### src/rtl/cpu_ctrl_pkg.sv
// Shared definitions for the SAP-style microsequencer: opcodes, control-word
// bit positions, the idle word and the T-state encoding.
package cpu_ctrl_pkg;

  localparam int CW_W     = 15;
  localparam int EXEC_MAX = 3;

  typedef logic [CW_W-1:0] cw_t;

  localparam logic [3:0] OP_NOP = 4'h0;
  localparam logic [3:0] OP_LDA = 4'h1;
  localparam logic [3:0] OP_ADD = 4'h2;
  localparam logic [3:0] OP_SUB = 4'h3;
  localparam logic [3:0] OP_STA = 4'h4;
  localparam logic [3:0] OP_LDI = 4'h5;
  localparam logic [3:0] OP_JMP = 4'h6;
  localparam logic [3:0] OP_JC  = 4'h7;
  localparam logic [3:0] OP_JZ  = 4'h8;
  localparam logic [3:0] OP_OUT = 4'hE;
  localparam logic [3:0] OP_HLT = 4'hF;

  localparam int CW_CP   = 14;
  localparam int CW_EP   = 13;
  localparam int CW_LP   = 12;
  localparam int CW_NLMA = 11;
  localparam int CW_NLMD = 10;
  localparam int CW_NCE  = 9;
  localparam int CW_NLR  = 8;
  localparam int CW_NLI  = 7;
  localparam int CW_NEI  = 6;
  localparam int CW_NLA  = 5;
  localparam int CW_EA   = 4;
  localparam int CW_SUB  = 3;
  localparam int CW_EU   = 2;
  localparam int CW_NLB  = 1;
  localparam int CW_NLO  = 0;

  localparam cw_t CW_IDLE = 15'h0FE3;

  // T-state values double as the tstate output; WAIT encodes as 7 on purpose.
  typedef enum logic [2:0] {
    S_T0   = 3'd0,
    S_T1   = 3'd1,
    S_T2   = 3'd2,
    S_T3   = 3'd3,
    S_T4   = 3'd4,
    S_T5   = 3'd5,
    S_HALT = 3'd6,
    S_WAIT = 3'd7
  } state_e;

  function automatic int exec_len(input logic [3:0] op);
    if (op == OP_LDA || op == OP_ADD || op == OP_SUB || op == OP_STA) return EXEC_MAX;
    return 1;
  endfunction

endpackage

### src/rtl/cpu_microsequencer_if.sv
// Sequencer-facing bundle: IR opcode, ALU flags, run/step controls in; control word and status out.
interface cpu_microsequencer_if;
  import cpu_ctrl_pkg::*;

  logic [3:0] opcode;
  logic       cf;
  logic       zf;
  logic       run;
  logic       step;
  cw_t        control_word;
  logic [2:0] tstate;
  logic       halted;

  modport master (
    output opcode, cf, zf, run, step,
    input  control_word, tstate, halted
  );

  modport slave (
    input  opcode, cf, zf, run, step,
    output control_word, tstate, halted
  );
endinterface

### src/rtl/step_edge_detect.sv
// Rising-edge detector for the single-step level input; history resets high so
// a step line already high at reset release is not taken as a fresh press.
module step_edge_detect (
  input  logic clk,
  input  logic rst,
  input  logic step_i,
  output logic rise_o
);
  logic step_q;

  always_ff @(posedge clk or posedge rst) begin
    if (rst) step_q <= 1'b1;
    else     step_q <= step_i;
  end

  assign rise_o = step_i & ~step_q;
endmodule

### src/rtl/cpu_microsequencer.sv
// Microcoded T-state sequencer: fetch T0-T2, opcode-dependent execute T3-T5,
// run/single-step gating at instruction boundaries and a sticky HALT.
module cpu_microsequencer
  import cpu_ctrl_pkg::*;
(
  input logic                 clk,
  input logic                 rst,
  cpu_microsequencer_if.slave bus
);
  state_e state_q, state_d;
  cw_t    cw;
  logic   step_rise;

  step_edge_detect u_step (
    .clk    (clk),
    .rst    (rst),
    .step_i (bus.step),
    .rise_o (step_rise)
  );

  function automatic state_e end_state(input logic run);
    return run ? S_T0 : S_WAIT;
  endfunction

  always_comb begin
    state_d = state_q;
    case (state_q)
      S_WAIT: if (bus.run || step_rise) state_d = S_T0;
      S_T0:   state_d = S_T1;
      S_T1:   state_d = S_T2;
      S_T2:   state_d = S_T3;
      S_T3, S_T4, S_T5: begin
        if (state_q == S_T3 && bus.opcode == OP_HLT)
          state_d = S_HALT;
        else if ((int'(state_q) - 2) < exec_len(bus.opcode))
          state_d = state_e'(state_q + 3'd1);
        else
          state_d = end_state(bus.run);
      end
      S_HALT: state_d = S_HALT;
      default: state_d = S_WAIT;
    endcase
  end

  always_ff @(posedge clk or posedge rst) begin
    if (rst) state_q <= S_WAIT;
    else     state_q <= state_d;
  end

  // Microcode ROM: start from the idle word and flip only the signals each step needs.
  always_comb begin
    cw = CW_IDLE;
    case (state_q)
      S_T0: begin cw[CW_EP] = 1'b1; cw[CW_NLMA] = 1'b0; end
      S_T1: cw[CW_CP] = 1'b1;
      S_T2: begin cw[CW_NCE] = 1'b0; cw[CW_NLI] = 1'b0; end
      S_T3: begin
        case (bus.opcode)
          OP_LDA, OP_ADD, OP_SUB, OP_STA: begin cw[CW_NEI] = 1'b0; cw[CW_NLMA] = 1'b0; end
          OP_LDI: begin cw[CW_NEI] = 1'b0; cw[CW_NLA] = 1'b0; end
          OP_JMP: begin cw[CW_NEI] = 1'b0; cw[CW_LP]  = 1'b1; end
          OP_JC:  if (bus.cf) begin cw[CW_NEI] = 1'b0; cw[CW_LP] = 1'b1; end
          OP_JZ:  if (bus.zf) begin cw[CW_NEI] = 1'b0; cw[CW_LP] = 1'b1; end
          OP_OUT: begin cw[CW_EA]  = 1'b1; cw[CW_NLO] = 1'b0; end
          OP_NOP: ;
          default: ;
        endcase
      end
      S_T4: begin
        case (bus.opcode)
          OP_LDA:         begin cw[CW_NCE] = 1'b0; cw[CW_NLA]  = 1'b0; end
          OP_ADD, OP_SUB: begin cw[CW_NCE] = 1'b0; cw[CW_NLB]  = 1'b0; end
          OP_STA:         begin cw[CW_EA]  = 1'b1; cw[CW_NLMD] = 1'b0; end
          default: ;
        endcase
      end
      S_T5: begin
        case (bus.opcode)
          OP_ADD: begin cw[CW_EU] = 1'b1; cw[CW_NLA] = 1'b0; end
          OP_SUB: begin cw[CW_EU] = 1'b1; cw[CW_NLA] = 1'b0; cw[CW_SUB] = 1'b1; end
          OP_STA: cw[CW_NLR] = 1'b0;
          default: ;
        endcase
      end
      default: ;
    endcase
  end

  // Reset gates the word directly so a RAM write in flight is cut the same instant.
  assign bus.control_word = rst ? CW_IDLE : cw;
  assign bus.tstate       = (state_q == S_HALT) ? 3'd7 : 3'(state_q);
  assign bus.halted       = (state_q == S_HALT);
endmodule
### src/flat_wrapper.sv
// flat-port wrapper written by rule: the top's interface ports become plain ports
module cpu_microsequencer_flat import cpu_ctrl_pkg::*;
  (clk, rst, bus_opcode, bus_cf, bus_zf, bus_run, bus_step, bus_control_word, bus_tstate, bus_halted);
  cpu_microsequencer_if bus_i ();
  input logic clk;
  input logic rst;
  input wire logic [$bits(bus_i.opcode)-1:0] bus_opcode;
  input wire logic [$bits(bus_i.cf)-1:0] bus_cf;
  input wire logic [$bits(bus_i.zf)-1:0] bus_zf;
  input wire logic [$bits(bus_i.run)-1:0] bus_run;
  input wire logic [$bits(bus_i.step)-1:0] bus_step;
  output wire logic [$bits(bus_i.control_word)-1:0] bus_control_word;
  output wire logic [$bits(bus_i.tstate)-1:0] bus_tstate;
  output wire logic [$bits(bus_i.halted)-1:0] bus_halted;
  assign bus_i.opcode = bus_opcode;
  assign bus_i.cf = bus_cf;
  assign bus_i.zf = bus_zf;
  assign bus_i.run = bus_run;
  assign bus_i.step = bus_step;
  assign bus_control_word = bus_i.control_word;
  assign bus_tstate = bus_i.tstate;
  assign bus_halted = bus_i.halted;
  cpu_microsequencer u_core (.clk(clk), .rst(rst), .bus(bus_i));
endmodule
### config.mk
export PLATFORM = asap7
export DESIGN_NAME = cpu_microsequencer_flat
export DESIGN_NICKNAME = d
export VERILOG_FILES = /design/src/rtl/cpu_ctrl_pkg.sv /design/src/rtl/cpu_microsequencer_if.sv /design/src/rtl/step_edge_detect.sv /design/src/rtl/cpu_microsequencer.sv /design/src/flat_wrapper.sv
export SDC_FILE = /design/constraint.sdc
export NUM_CORES = 1
export LEC_CHECK = 0
export ABC_CLOCK_PERIOD_IN_PS = 560
export BUFFER_PORTS_ARGS = -buffer_cell BUFx2_ASAP7_75t_R
export CORE_MARGIN = 1
export CORE_UTILIZATION = 40
export CORNER = TC
export DETAILED_ROUTE_END_ITERATION = 8
export GPL_ROUTABILITY_DRIVEN = 0
export PLACE_DENSITY = 0.79
export SLEW_MARGIN = 20
export SYNTH_ARGS = -nofsm -noshare
export SYNTH_HDL_FRONTEND = slang
export SYNTH_HIERARCHICAL = 1
export SYNTH_MINIMUM_KEEP_SIZE = 0
export SYNTH_SLANG_ARGS = --single-unit
### constraint.sdc
# times in ps, capacitances in fF
create_clock -name clk -period 560 [get_ports clk]
set_input_delay 56 -clock clk [delete_from_list [all_inputs] [get_ports clk]]
set_output_delay 56 -clock clk [all_outputs]
set_load 1 [all_outputs]
### asap7_excerpts/config.mk
# Some lines of asap7/config.mk
# A value set with ?= is a default, which the design's own settings replace.
export DONT_USE_CELLS          = *x1p*_ASAP7* *xp*_ASAP7*
export DONT_USE_CELLS          += SDF* ICG*
export MIN_ROUTING_LAYER       ?= M2
export MIN_CLK_ROUTING_LAYER   ?= M4
export MAX_ROUTING_LAYER       ?= M7
### asap7_excerpts/tech.lef
# Some lines of asap7/lef/asap7_tech_1x_201209.lef
LAYER M1
  TYPE ROUTING ;
  DIRECTION VERTICAL ;
  PITCH 0.036 ;
  WIDTH 0.018 ;
END M1
LAYER M2
  TYPE ROUTING ;
  DIRECTION HORIZONTAL ;
  WIDTH 0.018 ;
  PITCH 0.045 0.036 ;
END M2
LAYER M3
  TYPE ROUTING ;
  DIRECTION VERTICAL ;
  PITCH 0.036 ;
  WIDTH 0.018 ;
END M3
LAYER M4
  TYPE ROUTING ;
  DIRECTION HORIZONTAL ;
  PITCH 0.048 ;
  WIDTH 0.024 ;
END M4
LAYER M5
  TYPE ROUTING ;
  DIRECTION VERTICAL ;
  PITCH 0.048 ;
  WIDTH 0.024 ;
END M5
LAYER M6
  TYPE ROUTING ;
  DIRECTION HORIZONTAL ;
  PITCH 0.064 ;
  WIDTH 0.032 ;
END M6
LAYER M7
  TYPE ROUTING ;
  DIRECTION VERTICAL ;
  PITCH 0.064 ;
  WIDTH 0.032 ;
  TYPE ROUTING ;
  DIRECTION VERTICAL ;
END M7
# Some lines of asap7/lef/asap7sc7p5t_28_R_1x_220121a.lef
SITE asap7sc7p5t
  CLASS CORE ;
  SIZE 0.054 BY 0.270 ;
END asap7sc7p5t
### asap7_excerpts/setRC.tcl
# Some lines of asap7/setRC.tcl
# kohm/um and fF/um, for estimates until the routed wires are extracted.
set_layer_rc -layer M2 -resistance 4.62311E-02 -capacitance 1.84542E-01
set_layer_rc -layer M3 -resistance 3.63251E-02 -capacitance 1.53955E-01
set_layer_rc -layer M4 -resistance 2.03083E-02 -capacitance 1.89434E-01
set_layer_rc -layer M5 -resistance 1.93005E-02 -capacitance 1.71593E-01
set_layer_rc -layer M6 -resistance 1.18619E-02 -capacitance 1.76146E-01
set_layer_rc -layer M7 -resistance 1.25311E-02 -capacitance 1.47030E-01
set_wire_rc -signal -resistance 3.23151E-02 -capacitance 1.73323E-01
set_wire_rc -clock -resistance 5.13971E-02 -capacitance 1.44549E-01
### asap7_excerpts/cells.lib
/* Excerpt of the cell library that the flow read, with its values unchanged. Cells: for some kinds
   of gate, the type with the most total area after synthesis of run 1. Some cells of the worst
   setup path after layout of run 1 are included. Some of that path's arcs have their delay table,
   with only the index points near the path's slews and loads. Where several tables fit an arc's
   edges, the slowest sets its delay; tables that set no delay on this path are left out. Units and
   nominal conditions, the same in each file, are given once. Everything else is left out. */
/* asap7/lib/NLDM/asap7sc7p5t_AO_RVT_TT_nldm_211120.lib.gz */
library (asap7sc7p5t_AO_RVT_TT_nldm_211120) {
  delay_model : table_lookup;
  capacitive_load_unit (1,ff);
  leakage_power_unit : "1pW";
  time_unit : "1ps";
  voltage_unit : "1V";
  nom_temperature : 25;
  nom_voltage : 0.7;
  operating_conditions (PVT_0P7V_25C) {
    process : 1;
    temperature : 25;
    voltage : 0.7;
  }
  lu_table_template (delay_template_7x7_x1) {
    variable_1 : input_net_transition;
    variable_2 : total_output_net_capacitance;
  }
  cell (AO21x1_ASAP7_75t_R) {
    area : 0.08748;
    leakage_power () {
      value : 121.333;
    }
    pin (Y) {
      direction : output;
      function : "(A1 * A2) + (B)";
      max_capacitance : 46.08;
    }
    pin (A1) {
      direction : input;
      capacitance : 0.556025;
      rise_capacitance : 0.556025;
      fall_capacitance : 0.547479;
    }
    pin (A2) {
      direction : input;
      capacitance : 0.57002;
      rise_capacitance : 0.57002;
      fall_capacitance : 0.56961;
    }
    pin (B) {
      direction : input;
      capacitance : 0.570737;
      rise_capacitance : 0.56451;
      fall_capacitance : 0.570737;
    }
  }
  cell (AO221x1_ASAP7_75t_R) {
    area : 0.1458;
    pin (Y) {
      direction : output;
      function : "(A1 * A2) + (B1 * B2) + (C)";
      max_capacitance : 46.08;
      timing () {
        related_pin : "A1";
        timing_sense : positive_unate;
        timing_type : combinational;
        when : "(A2 * B1 * !B2 * !C)";
        cell_fall (delay_template_7x7_x1) {
          index_1 ("10, 20");
          index_2 ("0.72, 1.44");
          values ( \
            "30.0075, 33.5783", \
            "32.0671, 35.6536" \
          );
        }
      }
    }
    pin (A1) {
      direction : input;
      capacitance : 0.47191;
      rise_capacitance : 0.464921;
      fall_capacitance : 0.47191;
    }
    pin (A2) {
      direction : input;
      capacitance : 0.437606;
      rise_capacitance : 0.435392;
      fall_capacitance : 0.437606;
    }
    pin (B1) {
      direction : input;
      capacitance : 0.517836;
      rise_capacitance : 0.517645;
      fall_capacitance : 0.517836;
    }
    pin (B2) {
      direction : input;
      capacitance : 0.484954;
      rise_capacitance : 0.484954;
      fall_capacitance : 0.479405;
    }
    pin (C) {
      direction : input;
      capacitance : 0.481658;
      rise_capacitance : 0.475252;
      fall_capacitance : 0.481658;
    }
  }
}
/* asap7/lib/NLDM/asap7sc7p5t_INVBUF_RVT_TT_nldm_220122.lib.gz */
library (asap7sc7p5t_INVBUF_RVT_TT_nldm_211120) {
  lu_table_template (delay_template_7x7_x1) {
    variable_1 : input_net_transition;
    variable_2 : total_output_net_capacitance;
  }
  cell (INVx1_ASAP7_75t_R) {
    area : 0.04374;
    leakage_power () {
      value : 51.1588;
    }
    pin (Y) {
      direction : output;
      function : "!A";
      max_capacitance : 46.08;
      timing () {
        related_pin : "A";
        timing_sense : negative_unate;
        timing_type : combinational;
        cell_fall (delay_template_7x7_x1) {
          index_1 ("80, 160");
          index_2 ("1.44, 2.88, 5.76");
          values ( \
            "23.7179, 33.1966, 47.1425", \
            "31.2389, 44.3655, 63.7283" \
          );
        }
      }
    }
    pin (A) {
      direction : input;
      capacitance : 0.619928;
      rise_capacitance : 0.619928;
      fall_capacitance : 0.619647;
    }
  }
}
/* asap7/lib/NLDM/asap7sc7p5t_SEQ_RVT_TT_nldm_220123.lib */
library (asap7sc7p5t_SEQ_RVT_TT_nldm_220123) {
  lu_table_template (delay_template_7x7) {
    variable_1 : input_net_transition;
    variable_2 : total_output_net_capacitance;
  }
  cell (DFFASRHQNx1_ASAP7_75t_R) {
    area : 0.37908;
    leakage_power () {
      value : 288.555;
    }
    pin (QN) {
      direction : output;
      function : "IQN";
      max_capacitance : 46.08;
      timing () {
        related_pin : "CLK";
        timing_sense : non_unate;
        timing_type : rising_edge;
        cell_rise (delay_template_7x7) {
          index_1 ("10, 20");
          index_2 ("5.76, 11.52, 23.04");
          values ( \
            "80.8384, 105.117, 151.12", \
            "84.197, 108.496, 154.343" \
          );
        }
      }
    }
    pin (CLK) {
      direction : input;
      capacitance : 0.462899;
      rise_capacitance : 0.462899;
      fall_capacitance : 0.461096;
    }
    pin (D) {
      direction : input;
      capacitance : 0.561679;
      rise_capacitance : 0.561679;
      fall_capacitance : 0.558755;
    }
    pin (RESETN) {
      direction : input;
      capacitance : 0.73979;
      rise_capacitance : 0.73979;
      fall_capacitance : 0.737324;
    }
    pin (SETN) {
      direction : input;
      capacitance : 1.07945;
      rise_capacitance : 1.07724;
      fall_capacitance : 1.07945;
    }
    ff (IQN,IQNN) {
      clear : "!SETN";
      clocked_on : "CLK";
      next_state : "!D";
      preset : "!RESETN";
    }
  }
}
/* asap7/lib/NLDM/asap7sc7p5t_SIMPLE_RVT_TT_nldm_211120.lib.gz */
library (asap7sc7p5t_SIMPLE_RVT_TT_nldm_211120) {
  lu_table_template (delay_template_7x7_x1) {
    variable_1 : input_net_transition;
    variable_2 : total_output_net_capacitance;
  }
  cell (AND3x1_ASAP7_75t_R) {
    area : 0.08748;
    leakage_power () {
      value : 100.76;
    }
    pin (Y) {
      direction : output;
      function : "(A * B * C)";
      max_capacitance : 46.08;
    }
    pin (A) {
      direction : input;
      capacitance : 0.589755;
      rise_capacitance : 0.589102;
      fall_capacitance : 0.589755;
    }
    pin (B) {
      direction : input;
      capacitance : 0.553015;
      rise_capacitance : 0.553015;
      fall_capacitance : 0.541101;
    }
    pin (C) {
      direction : input;
      capacitance : 0.55229;
      rise_capacitance : 0.55229;
      fall_capacitance : 0.539277;
    }
  }
  cell (AND4x1_ASAP7_75t_R) {
    area : 0.10206;
    pin (Y) {
      direction : output;
      function : "(A * B * C * D)";
      max_capacitance : 46.08;
      timing () {
        related_pin : "D";
        timing_sense : positive_unate;
        timing_type : combinational;
        cell_fall (delay_template_7x7_x1) {
          index_1 ("40, 80");
          index_2 ("0.72, 1.44");
          values ( \
            "27.3522, 30.1761", \
            "35.3536, 38.3396" \
          );
        }
      }
    }
    pin (A) {
      direction : input;
      capacitance : 0.59462;
      rise_capacitance : 0.593463;
      fall_capacitance : 0.59462;
    }
    pin (B) {
      direction : input;
      capacitance : 0.552521;
      rise_capacitance : 0.552521;
      fall_capacitance : 0.541169;
    }
    pin (C) {
      direction : input;
      capacitance : 0.549304;
      rise_capacitance : 0.549304;
      fall_capacitance : 0.53609;
    }
    pin (D) {
      direction : input;
      capacitance : 0.567779;
      rise_capacitance : 0.567779;
      fall_capacitance : 0.554802;
    }
  }
  cell (NOR2x1_ASAP7_75t_R) {
    area : 0.08748;
    leakage_power () {
      value : 82.0628;
    }
    pin (Y) {
      direction : output;
      function : "(!A * !B)";
      max_capacitance : 46.08;
    }
    pin (A) {
      direction : input;
      capacitance : 1.00136;
      rise_capacitance : 0.963743;
      fall_capacitance : 1.00136;
    }
    pin (B) {
      direction : input;
      capacitance : 1.01718;
      rise_capacitance : 1.01718;
      fall_capacitance : 1.01471;
    }
  }
  cell (OR5x1_ASAP7_75t_R) {
    area : 0.11664;
    pin (Y) {
      direction : output;
      function : "(A) + (B) + (C) + (D) + (E)";
      max_capacitance : 46.08;
      timing () {
        related_pin : "E";
        timing_sense : positive_unate;
        timing_type : combinational;
        cell_fall (delay_template_7x7_x1) {
          index_1 ("5, 10");
          index_2 ("0.72, 1.44");
          values ( \
            "45.4282, 49.9858", \
            "46.5301, 51.051" \
          );
        }
      }
    }
    pin (A) {
      direction : input;
      capacitance : 0.516661;
      rise_capacitance : 0.516661;
      fall_capacitance : 0.515297;
    }
    pin (B) {
      direction : input;
      capacitance : 0.469667;
      rise_capacitance : 0.458156;
      fall_capacitance : 0.469667;
    }
    pin (C) {
      direction : input;
      capacitance : 0.468006;
      rise_capacitance : 0.456165;
      fall_capacitance : 0.468006;
    }
    pin (D) {
      direction : input;
      capacitance : 0.468636;
      rise_capacitance : 0.457041;
      fall_capacitance : 0.468636;
    }
    pin (E) {
      direction : input;
      capacitance : 0.505944;
      rise_capacitance : 0.493509;
      fall_capacitance : 0.505944;
    }
  }
}
# Use of the excerpt's cells after synthesis of run 1
[synth_cells_by_type]
columns = ["lib_cell", "count", "total_area_um2"]
rows = [
  ["DFFASRHQNx1", 4, 1.516],
  ["AND3x1", 10, 0.875],
  ["AO21x1", 7, 0.612],
  ["INVx1", 12, 0.525],
  ["NOR2x1", 6, 0.525],
  ["AO221x1", 3, 0.437],
  ["AND4x1", 4, 0.408],
  ["OR5x1", 2, 0.233],
  ["other types (24)", 49, 5.045],
  ["all cells", 97, 10.177],
]

# Worst setup path after layout of run 1, arc by arc
# Extracted parasitics: loads include the wires, and delays are computed at the effective capacitance, not at the whole load.
[layout_path_start]
kind = "reg2out"
launch_clock_arrival_ps = 34.1
[layout_path_arcs]
columns = ["lib_cell", "pins", "edge_in_out", "input_wire_delay_ps", "input_slew_ps", "fanout", "output_load_fF", "cell_delay_ps"]
rows = [
  ["DFFASRHQNx1", "CLK->QN", "rise->rise", 0.0, 10.2, 14, 10.67, 100.8],
  ["INVx1", "A->Y", "rise->fall", 2.0, 109.4, 7, 4.53, 46.3],
  ["AND4x1", "D->Y", "fall->fall", 0.2, 57.5, 1, 0.60, 30.3],
  ["OR5x1", "E->Y", "fall->fall", 0.0, 9.6, 1, 0.56, 45.4],
  ["AO221x1", "A1->Y", "fall->fall", 0.0, 14.7, 1, 0.55, 30.1],
  ["BUFx2", "A->Y", "fall->fall", 0.0, 10.9, 1, 1.13, 19.8],
]
[layout_path_end]
arrival_ps = 309.3
required_ps = 504.0
setup_slack_ps = 194.7

==> summary.md, run 1 <==
| Metric | Value |
|---|---|
| PortBufs | `28` |
| Crit path from | `u_core/state_q[0]` |
| Critical path arrival | `309 ps` |
| Worst Path Required | `504 ps` |
| Tcrit/Tclk final | `65.2%` |
| Setup TNS | `0 ps` |
| Vias in the first global route | `880` |
| Clk root buf | `BUFx2` |
| Placed Instances | `153` |
| Skew-Pair Late Insertion Delay | `34 ps` |
| Leakage | `9.98 nW` |
| Longest Clk Path Bufs | `2` |
| Share of flip-flops with an asynchronous set or reset | `100%` |
| PwrDens | `7250 mW/mm2` |
| Fin cells | `156` |
| Worst Slack Setup Final | `195 ps` |
| Actual slew at the worst max-slew pin | `109 ps` |
| Max Fanout on Critical Path | `14` |
| Number of max-cap violations | `0` |
| Worst r2r src | `u_core/state_q[0]` |
| Core region area | `24.1 um2` |
| RR Endpoint | `u_core/state_q[1]` |
| Top-count cell post-synth | `INVx1` |
| Htree depth | `1` |
| Relative slew slack | `65.8%` |
| Worst reg2reg setup slack | `281 ps` |
| M2 wire length | `81 um` |
| Initial DRT Pass Iterations | `2` |
| CP Class | `flop to primary output` |
| Initial Util | `42.2%` |
| HP Class | `input pin to flop` |
| Fraction of layout cells with a size suffix above 1 | `43.3%` |
| CTS tree | `done` |
| IO Count | `29` |
| Rows | `18` |
| Syn. warnings | `34` |
| Setup Fix Bufs, Post-CTS | `0` |
| Vias | `959` |
| Power Total | `0.0913 mW` |
| Top cells by area, synth | `DFFASRHQNx1 15%, AND3x1 8.6%, AO21x1 6.0%` |
| Final Skew | `1.27 ps` |
| Largest area contributor in the netlist | `DFFASRHQNx1` |
| Die W | `7.04 um` |
| WL M3 | `102 um` |
| M4 wire length | `16 um` |
| CTS sink count | `4` |
| Design Area, Final | `12.6 um2` |
| Most frequent cells after synthesis | `12 x INVx1, 10 x AND3x1, 7 x AO21x1` |
| DRC | `0` |
| Final ANT Viol Nets | `0` |
| Unrepaired setup endpoints after global routing | `no` |
| Pin count of the biggest net entering global routing | `15` |
| Max Transition Viols Final | `0` |
| Fin nets | `132` |
| CP Capture Type | `primary output` |
| Netlist area before placement | `10.2 um2` |
| Routed WL per cell | `1.41 um` |
| Total GRT Usage | `5.51%` |
| Yosys top cell area share | `14.9%` |
| Number of synthesized register bits | `4` |
| Routed wire length | `220 um` |
| Peak VDD IR | `3.40 mV` |
| Dpl cell area | `12.4 um2` |
| Die area | `49.6 um2` |
| CP Launch Type | `flop` |
| Synth-to-Final Area Change | `23.8%` |
| Detailed Place HPWL | `181 um` |
| Min cycle time layout | `365 ps` |
| Synth Flop Type | `DFFASRHQNx1` |
| Fin. Hold Viols | `0` |
| Post-place setup slack | `234 ps` |
| CTS Buf Count | `3` |
| Iter 0 DRT Violations | `79` |
| Post-synthesis cell count | `97` |
| Crit path to | `bus_control_word[5]` |
| Finish-stage setup viols | `0` |
| Resize count post-CTS | `0` |
| Distinct cells, synth | `32` |
| First-pass GRT wire length | `369 um` |
| Via-to-Cell Ratio | `6.15` |
| Hold_buf cts | `0` |
| Outcome | `finished, final reports clean` |
| Worst-path clk slew | `10 ps` |
| Fmax | `2740 MHz` |
| DIE HEIGHT | `7.04 um` |
| R2r worst-path depth | `4` |
| Inserted Diodes | `0` |
| Total congestion overflow | `0` |
| Syn avg cell area | `0.105 um2` |
| Seq/Total Area, Yosys | `14.9%` |
==> cell usage in the layout (no fill, tap or decap), drive strengths merged <==
| master | Yosys | final |
|---|---|---|
| OR5 | 2 | 2 |
| NOR2 | 6 | 6 |
| NAND3 | 1 | 1 |
| TIEHI | 2 | 4 |
| BUF | 10 | 31 |
| OR3 | 4 | 4 |
| OR2 | 2 | 2 |
| DFFASRHQN | 4 | 4 |
| NOR3 | 2 | 2 |
| AO32 | 1 | 1 |
| AND4 | 5 | 5 |
| OA21 | 5 | 5 |
| NAND2 | 3 | 3 |
| AOI21 | 1 | 1 |
| INV | 15 | 15 |
| OR4 | 6 | 6 |
| AND2 | 5 | 5 |
| OAI21 | 1 | 1 |
| OA211 | 1 | 1 |
| AND3 | 10 | 10 |
| AO21 | 8 | 8 |
| AO221 | 3 | 3 |
==> sequential cells by signal, indices dropped and copies added (netlist names) <==
name	flops
u_core/state_q	3
u_core/u_step/step_q	1
==> cell families (layout without fill, tap and decap cells) <==
family                 after synthesis  after routing  share of synthesized area (%)
AOI/OAI and AO/OA                   20             20                           20.9
and+or+nand+nor                     46             46                           46.6
DFF                                  4              4                           14.9
other                                2              4                          0.860
buffers and inverters               25             46                           16.8
==> layer usage <==
metal,GRT usage [%],part of all wire (%),up-vias
M7,0,0,-
M6,0,0,0
M5,3.58,8.6,0
M4,0.584,7.3,18
M3,10.1,46,68
M2,12.8,37,494
M1,-,-,379
==> area by class of cell <==
| type | instances | area (um2) |
|---|---|---|
| well taps | 36 | 1.05 |
| multi-input cells | 66 | 6.87 |
| flip-flops and latches | 4 | 1.52 |
| tie cells | 4 | 0.175 |
| repair buffers | 28 | 2.04 |
| fillers | 144 | 11.5 |
| inverters | 15 | 0.729 |
| clock buffers | 3 | 0.219 |
==> how the worst min path moves through the flow <==
stage / depth (start not counted) / endpoint / startpoint / slack (ps)
floorplan: 1 / u_core/u_step/step_q / rst / 37
global placement: 1 / u_core/u_step/step_q / bus_step / 63
detailed placement: 1 / u_core/u_step/step_q / bus_step / 64
CTS: 1 / u_core/u_step/step_q / bus_step / 26
global route: 1 / u_core/u_step/step_q / bus_step / 26
finish: 1 / u_core/u_step/step_q / bus_step / 26
==> stage by stage <==
stage	hold WS, ps	utilization (%)
after global placement	62.9	51.3
final	26.2	52.2
after global routing	26.0	52.2
after floorplan	36.9	-
after CTS	26.3	52.2
after detailed placement	63.6	51.3
==> power by group <==
part	internal [mW]	switching [mW]
clock network	0.00539	0.00342
logic	0.0304	0.0274
registers	0.0128	0.0120
==> worst max-delay path: stages, from the launching register on <==
cell         delay (ps)
DFFASRHQNx1         101
INVx1                46
AND4x1               30
OR5x1                45
AO221x1              30
BUFx2                20
(Power assumes the default switching activity.)
==> run 2, diff against run 1 <==
--- a/config.mk
+++ b/config.mk
@@ -5,7 +5,8 @@
 export SDC_FILE = /design/constraint.sdc
 export NUM_CORES = 1
 export LEC_CHECK = 0
-export ABC_CLOCK_PERIOD_IN_PS = 560
+export ABC_AREA = 1
+export ABC_CLOCK_PERIOD_IN_PS = 355
 export BUFFER_PORTS_ARGS = -buffer_cell BUFx2_ASAP7_75t_R
 export CORE_MARGIN = 1
 export CORE_UTILIZATION = 40
==> constraint.sdc (replaced) <==
# times in ps, capacitances in fF
create_clock -name clk -period 355 [get_ports clk]
set_input_delay 35.5 -clock clk [delete_from_list [all_inputs] [get_ports clk]]
set_output_delay 35.5 -clock clk [all_outputs]
set_load 1 [all_outputs]
==> run 2 against run 1 <==
First-iteration DRC count fell by 59%; cell count rose by 3.8%; setup slack got worse by 160 ps; synthesized cell count fell by 1.0%; count of clock-buffer cells in the layout did not move; register-to-register slack got worse by 170 ps; total power rose by 99%.
==> summary.md, run 2 <==
| Metric | Value |
|---|---|
| Die W | `7.07 um` |
| Resize count post-CTS | `0` |
| Tcrit/Tclk final | `89.5%` |
| Skew-Pair Late Insertion Delay | `34 ps` |
| Slowest CP cell | `DFFASRHQNx1` |
| CP Launch Type | `flop` |
| Worst reg2reg setup slack | `111 ps` |
| WP buf/inv | `3` |
| Max Transition Viols Final | `0` |
| DIE HEIGHT | `7.07 um` |
| Max reg flops | `3` |
| Top cells by area, synth | `DFFASRHQNx1 15%, NAND2x1 14%, NOR2x1 8.5%` |
| Initial DRT Pass Iterations | `2` |
| Number of max-cap violations | `0` |
| Critical path arrival | `282 ps` |
| Leakage | `11.1 nW` |
| Synth-to-Final Area Change | `29.1%` |
| Initial Util | `42.1%` |
| CTS tree | `done` |
| Max Fanout on Critical Path | `10` |
| Final Skew | `1.29 ps` |
| Clk root buf | `BUFx2` |
| Htree depth | `1` |
| Fin. Hold Viols | `0` |
| Most frequent cells in the layout | `31 x BUFx2, 17 x NAND2x1, 10 x INVx1, 10 x NOR2x1, 8 x OA21x2` |
| Fin nets | `138` |
| Most common cell after layout, fill and taps aside | `BUFx2` |
| Vias in the first global route | `885` |
| Worst-path cell chain | `INVx11 > AO21x2 > NAND2x2 > INVx2 > NAND2x1 > OR4x1 > BUFx2` |
| Pin count of the biggest net entering global routing | `11` |
| Most frequent cells after synthesis | `17 x NAND2x1, 10 x INVx1, 10 x NOR2x1` |
| Final ANT Viol Nets | `0` |
| Delay-heaviest family, CP | `flip-flops` |
| Top-count cell post-synth | `NAND2x1` |
| Outcome | `finished, final reports clean` |
| CTS Buf Count | `3` |
| Share of flip-flops with an asynchronous set or reset | `100%` |
| Hold_buf cts | `0` |
| Detailed Place HPWL | `196 um` |
| Total congestion overflow | `0` |
| Rows | `18` |
| Netlist area before placement | `10.3 um2` |
| PortBufs | `28` |
| Largest area contributor in the netlist | `DFFASRHQNx1` |
| Die area | `50.0 um2` |
| Crit path largest cell delay | `103 ps` |
| Post-synthesis cell count | `96` |
| Finish-stage setup viols | `0` |
| Vias | `914` |
| Unrepaired setup endpoints after global routing | `no` |
| Seq/Total Area, Yosys | `14.8%` |
| PwrDens | `13700 mW/mm2` |
| Setup Fix Bufs, Post-CTS | `0` |
| Longest Clk Path Bufs | `2` |
| Syn. warnings | `34` |
| Fin util | `54.4%` |
| HP Class | `input pin to flop` |
| Setup TNS | `0 ps` |
| First-pass GRT wire length | `370 um` |
| Yosys top cell area share | `14.8%` |
| Largest reg by FF count | `u_core/state_q` |
| IO Count | `29` |
| Peak VDD IR | `4.47 mV` |
| Worst-path clk slew | `9 ps` |
| DRC | `0` |
| Worst Slack Setup Final | `37.1 ps` |
| Iter 0 DRT Violations | `32` |
| Inserted Diodes | `0` |
| Routed WL per cell | `1.33 um` |
| CP Capture Type | `primary output` |
| Min cycle time layout | `318 ps` |
| Top Registers | `u_core/state_q: 3 flops, u_core/u_step/step_q: 1 flops` |
| Relative slew slack | `64.3%` |
| CP Class | `flop to primary output` |
| Fmax | `3150 MHz` |
| Core region area | `24.4 um2` |
| Routed wire length | `216 um` |
| Number of synthesized register bits | `4` |
| Worst Path Required | `320 ps` |
| Actual slew at the worst max-slew pin | `114 ps` |
| CTS sink count | `4` |
| Distinct cells, synth | `30` |
| Fillers | `148` |
| Post-place setup slack | `76.4 ps` |
| Synth Flop Type | `DFFASRHQNx1` |
| Syn avg cell area | `0.107 um2` |
| Fraction of layout cells with a size suffix above 1 | `47.6%` |
| Total GRT Usage | `5.61%` |
| Via-to-Cell Ratio | `5.64` |
## run 2: changes by cell type after synthesis, sizes merged, moves of 3 or more
| cell | previous run | this run |
|---|---|---|
| AND3 | 10 | 4 |
| AND4 | 5 | 2 |
| AO21 | 8 | 2 |
| AO221 | 3 | 0 |
| BUF | 10 | 3 |
| NAND2 | 3 | 19 |
| NOR2 | 6 | 11 |
| OA21 | 5 | 8 |
| OAI21 | 1 | 5 |
## run 2: final cells by class
cell class / instances / area [um2] / area share (%)
tie: 4 / 0.175 / 1.32
inverter: 15 / 0.904 / 6.81
sequential: 4 / 1.52 / 11.4
tap: 36 / 1.05 / 7.91
clock buffer: 3 / 0.219 / 1.65
multi-input combinational: 72 / 7.36 / 55.5
timing repair buffer: 28 / 2.04 / 15.4
## run 2: path summary, 6_finish.rpt
check | from | end | cells past startpoint
min in group asynchronous | rst | u_core/u_step/step_q | 2
min reg2reg | u_core/u_step/step_q | u_core/state_q[2] | 4
max | u_core/state_q[2] | bus_control_word[5] | 7
max reg2reg | u_core/state_q[2] | u_core/state_q[1] | 6
max in group asynchronous | rst | u_core/state_q[0] | 2
min | bus_step | u_core/u_step/step_q | 1
## run 2: where the power goes
part,internal [mW],switching [mW]
logic,0.0588,0.0735
registers,0.0212,0.0145
clock network,0.00848,0.00505
total,0.0885,0.0930
## run 2: logic make-up (layout without fill, tap and decap cells)
kind of cell           count (synthesis)  count (layout)  share of synthesized area (%)
AOI/OAI and AO/OA                     21              21                           22.4
buffers and inverters                 18              46                           12.8
DFF                                    4               4                           14.8
other                                  2               4                          0.851
and+or+nand+nor                       51              51                           49.2
## run 2: metrics by stage
stage	instances	hold WS, ps	power (mW)	area [um2]
final	162	6.04	0.182	13.3
after global routing	162	4.96	0.190	13.3
after CTS	162	5.73	0.182	13.3
after detailed placement	159	42.8	0.168	13.0
after global placement	159	42.6	0.166	13.0
after floorplan	98	16.4	0.151	10.4
## run 2: routing by layer
metal  part of all wire (%)  global-route usage [%]  vias up  routed length (um)
M7                        0                       0        -                   0
M6                        0                       0        0                   0
M5                      6.9                    2.56        0                  15
M4                      6.5                    1.34       19                  14
M3                       50                    12.0       51                 107
M2                       36                    11.4      476                  78
M1                        -                       -      368                   -
==> run 3, diff against run 2 <==
--- a/config.mk
+++ b/config.mk
@@ -13,7 +13,7 @@
 export CORNER = TC
 export DETAILED_ROUTE_END_ITERATION = 8
 export GPL_ROUTABILITY_DRIVEN = 0
-export PLACE_DENSITY = 0.79
+export PLACE_DENSITY_LB_ADDON = 0.12
 export SLEW_MARGIN = 20
 export SYNTH_ARGS = -nofsm -noshare
 export SYNTH_HDL_FRONTEND = slang
==> run 3 against run 2 <==
First-iteration DRC count fell by 75%; critical path type unchanged; critical endpoint unchanged; largest power group unchanged; sequential power barely moved; flip-flop and latch count unchanged.
==> summary.md, run 3 (synthesis gave the netlist of run 2 again) <==
| Metric | Value |
|---|---|
| Outcome | `finished, final reports clean` |
| Fmax | `3140 MHz` |
| DIE HEIGHT | `7.07 um` |
| Critical path arrival | `283 ps` |
| R2r worst-path depth | `5` |
| Hold path start | `bus_step` |
| Hold path cells | `1` |
| Htree depth | `1` |
| Hold_buf cts | `0` |
| WP buf/inv | `3` |
| Via-to-Cell Ratio | `5.43` |
| IO Count | `29` |
| Placed Instances | `159` |
| CP Depth | `7` |
| Crit path largest cell delay | `103 ps` |
| Worst-path cell chain | `INVx11 > AO21x2 > NAND2x2 > INVx2 > NAND2x1 > OR4x1 > BUFx2` |
| Max reg flops | `3` |
| PortBufs | `28` |
| DRC | `0` |
| Total congestion overflow | `0` |
| Final Skew | `1.29 ps` |
| Worst r2r src | `u_core/state_q[2]` |
| Skew-Pair Late Insertion Delay | `34 ps` |
| Die W | `7.07 um` |
| Fin. Hold Viols | `0` |
| Clock power share | `7.5%` |
| Core region area | `24.4 um2` |
| Relative slew slack | `63.7%` |
| CTS Buf Count | `3` |
| Top Registers | `u_core/state_q: 3 flops, u_core/u_step/step_q: 1 flops` |
| Most frequent cells in the layout | `31 x BUFx2, 17 x NAND2x1, 10 x INVx1, 10 x NOR2x1, 8 x OA21x2` |
| Max Fanout on Critical Path | `10` |
| PwrDens | `13600 mW/mm2` |
| CP Capture Type | `primary output` |
| Tcrit/Tclk final | `89.8%` |
| Rows | `18` |
| First-pass GRT wire length | `365 um` |
| Max Transition Viols Final | `0` |
| CTS sink count | `4` |
| Initial DRT Pass Iterations | `3` |
| Number of max-cap violations | `0` |
| Leakage | `11.1 nW` |
| Min cycle time layout | `319 ps` |
| Routed WL per cell | `1.32 um` |
| Flop pwr share | `19.8%` |
| Routed wire length | `214 um` |
| Worst Path Required | `320 ps` |
| Psw | `0.0920 mW` |
| Pin count of the biggest net entering global routing | `11` |
| Crit path from | `u_core/state_q[2]` |
| Iter 0 DRT Violations | `8` |
| Vias in the first global route | `897` |
| Setup Fix Bufs, Post-CTS | `0` |
| Largest reg by FF count | `u_core/state_q` |
| Clk root buf | `BUFx2` |
| Sw frac | `51.0%` |
| Worst-path clk slew | `9 ps` |
| Internal | `0.0885 mW` |
| Inserted Diodes | `0` |
| HP Class | `input pin to flop` |
| Most common cell after layout, fill and taps aside | `BUFx2` |
| Longest Clk Path Bufs | `2` |
| Storage cell area | `1.52 um2` |
| Final ANT Viol Nets | `0` |
| Delay-heaviest family, CP | `flip-flops` |
| Unrepaired setup endpoints after global routing | `no` |
| Die area | `50.0 um2` |
| Slowest CP cell | `DFFASRHQNx1` |
| Gate power share | `72.7%` |
| Resize count post-CTS | `0` |
| Peak VDD IR | `4.37 mV` |
| Total GRT Usage | `5.46%` |
| Area of the multi-input gates | `7.36 um2` |
| Fin nets | `138` |
| Fraction of layout cells with a size suffix above 1 | `47.6%` |
| Initial Util | `42.1%` |
| CTS tree | `done` |
| Finish-stage setup viols | `0` |
| Setup TNS | `0 ps` |
| Synth-to-Final Area Change | `29.1%` |
| Detailed Place HPWL | `191 um` |
| Actual slew at the worst max-slew pin | `116 ps` |
| Fin cells | `162` |
| Fillers | `160` |
| CP Launch Type | `flop` |
| CP Class | `flop to primary output` |
| Vias | `879` |
-- run 3: final timing paths --
| check | endpoint | slack [ps] |
|---|---|---|
| worst max-delay path | bus_control_word[5] | 36 |
| worst min-delay path | u_core/u_step/step_q | 6 |
| worst max register to register | u_core/state_q[2] | 112 |
| worst min register to register | u_core/state_q[2] | 106 |
| max in group asynchronous | u_core/state_q[0] | 299 |
| min in group asynchronous | u_core/u_step/step_q | 14 |
-- run 3: cell type report --
cell class              instances  share of cell area, %
flip-flops and latches          4                   11.4
repair buffers                 28                   15.4
tie cells                       4                   1.32
well taps                      36                   7.91
inverters                      15                   6.81
multi-input cells              72                   55.5
clock buffers                   3                   1.65
-- run 3: worst reg2reg max path: stages (launching register included) --
cell	delay, ps
DFFASRHQNx1	103
INVx11	23
NAND2x1	21
OR4x1	43
OA21x2	23
NAND2x1	12
-- run 3: stage by stage --
stage	power, mW	utilization (%)	cell area (um2)	worst slack (ps)	hold slack (ps)
after floorplan	0.151	-	10.4	113	16.4
after global placement	0.168	53.5	13.0	77.8	42.6
after detailed placement	0.168	53.5	13.0	74.8	42.9
after CTS	0.181	54.4	13.3	37.2	6.07
after global routing	0.190	54.4	13.3	28.2	5.47
final	0.181	54.4	13.3	36.3	6.48
-- run 3: per-layer routing --
metal	GRT usage [%]	wire [um]
M4	1.59	16
M3	11.0	99
M6	0	0
M7	0	0
M2	12.3	89
M5	1.71	8
-- run 3: power by group through the flow --
stage	logic [mW]	registers [mW]	clock network (mW)
after global placement	0.132	0.0359	0
after global routing	0.139	0.0362	0.0145
final	0.131	0.0358	0.0135
after detailed placement	0.132	0.0358	0
after CTS	0.132	0.0356	0.0136
after floorplan	0.121	0.0297	0
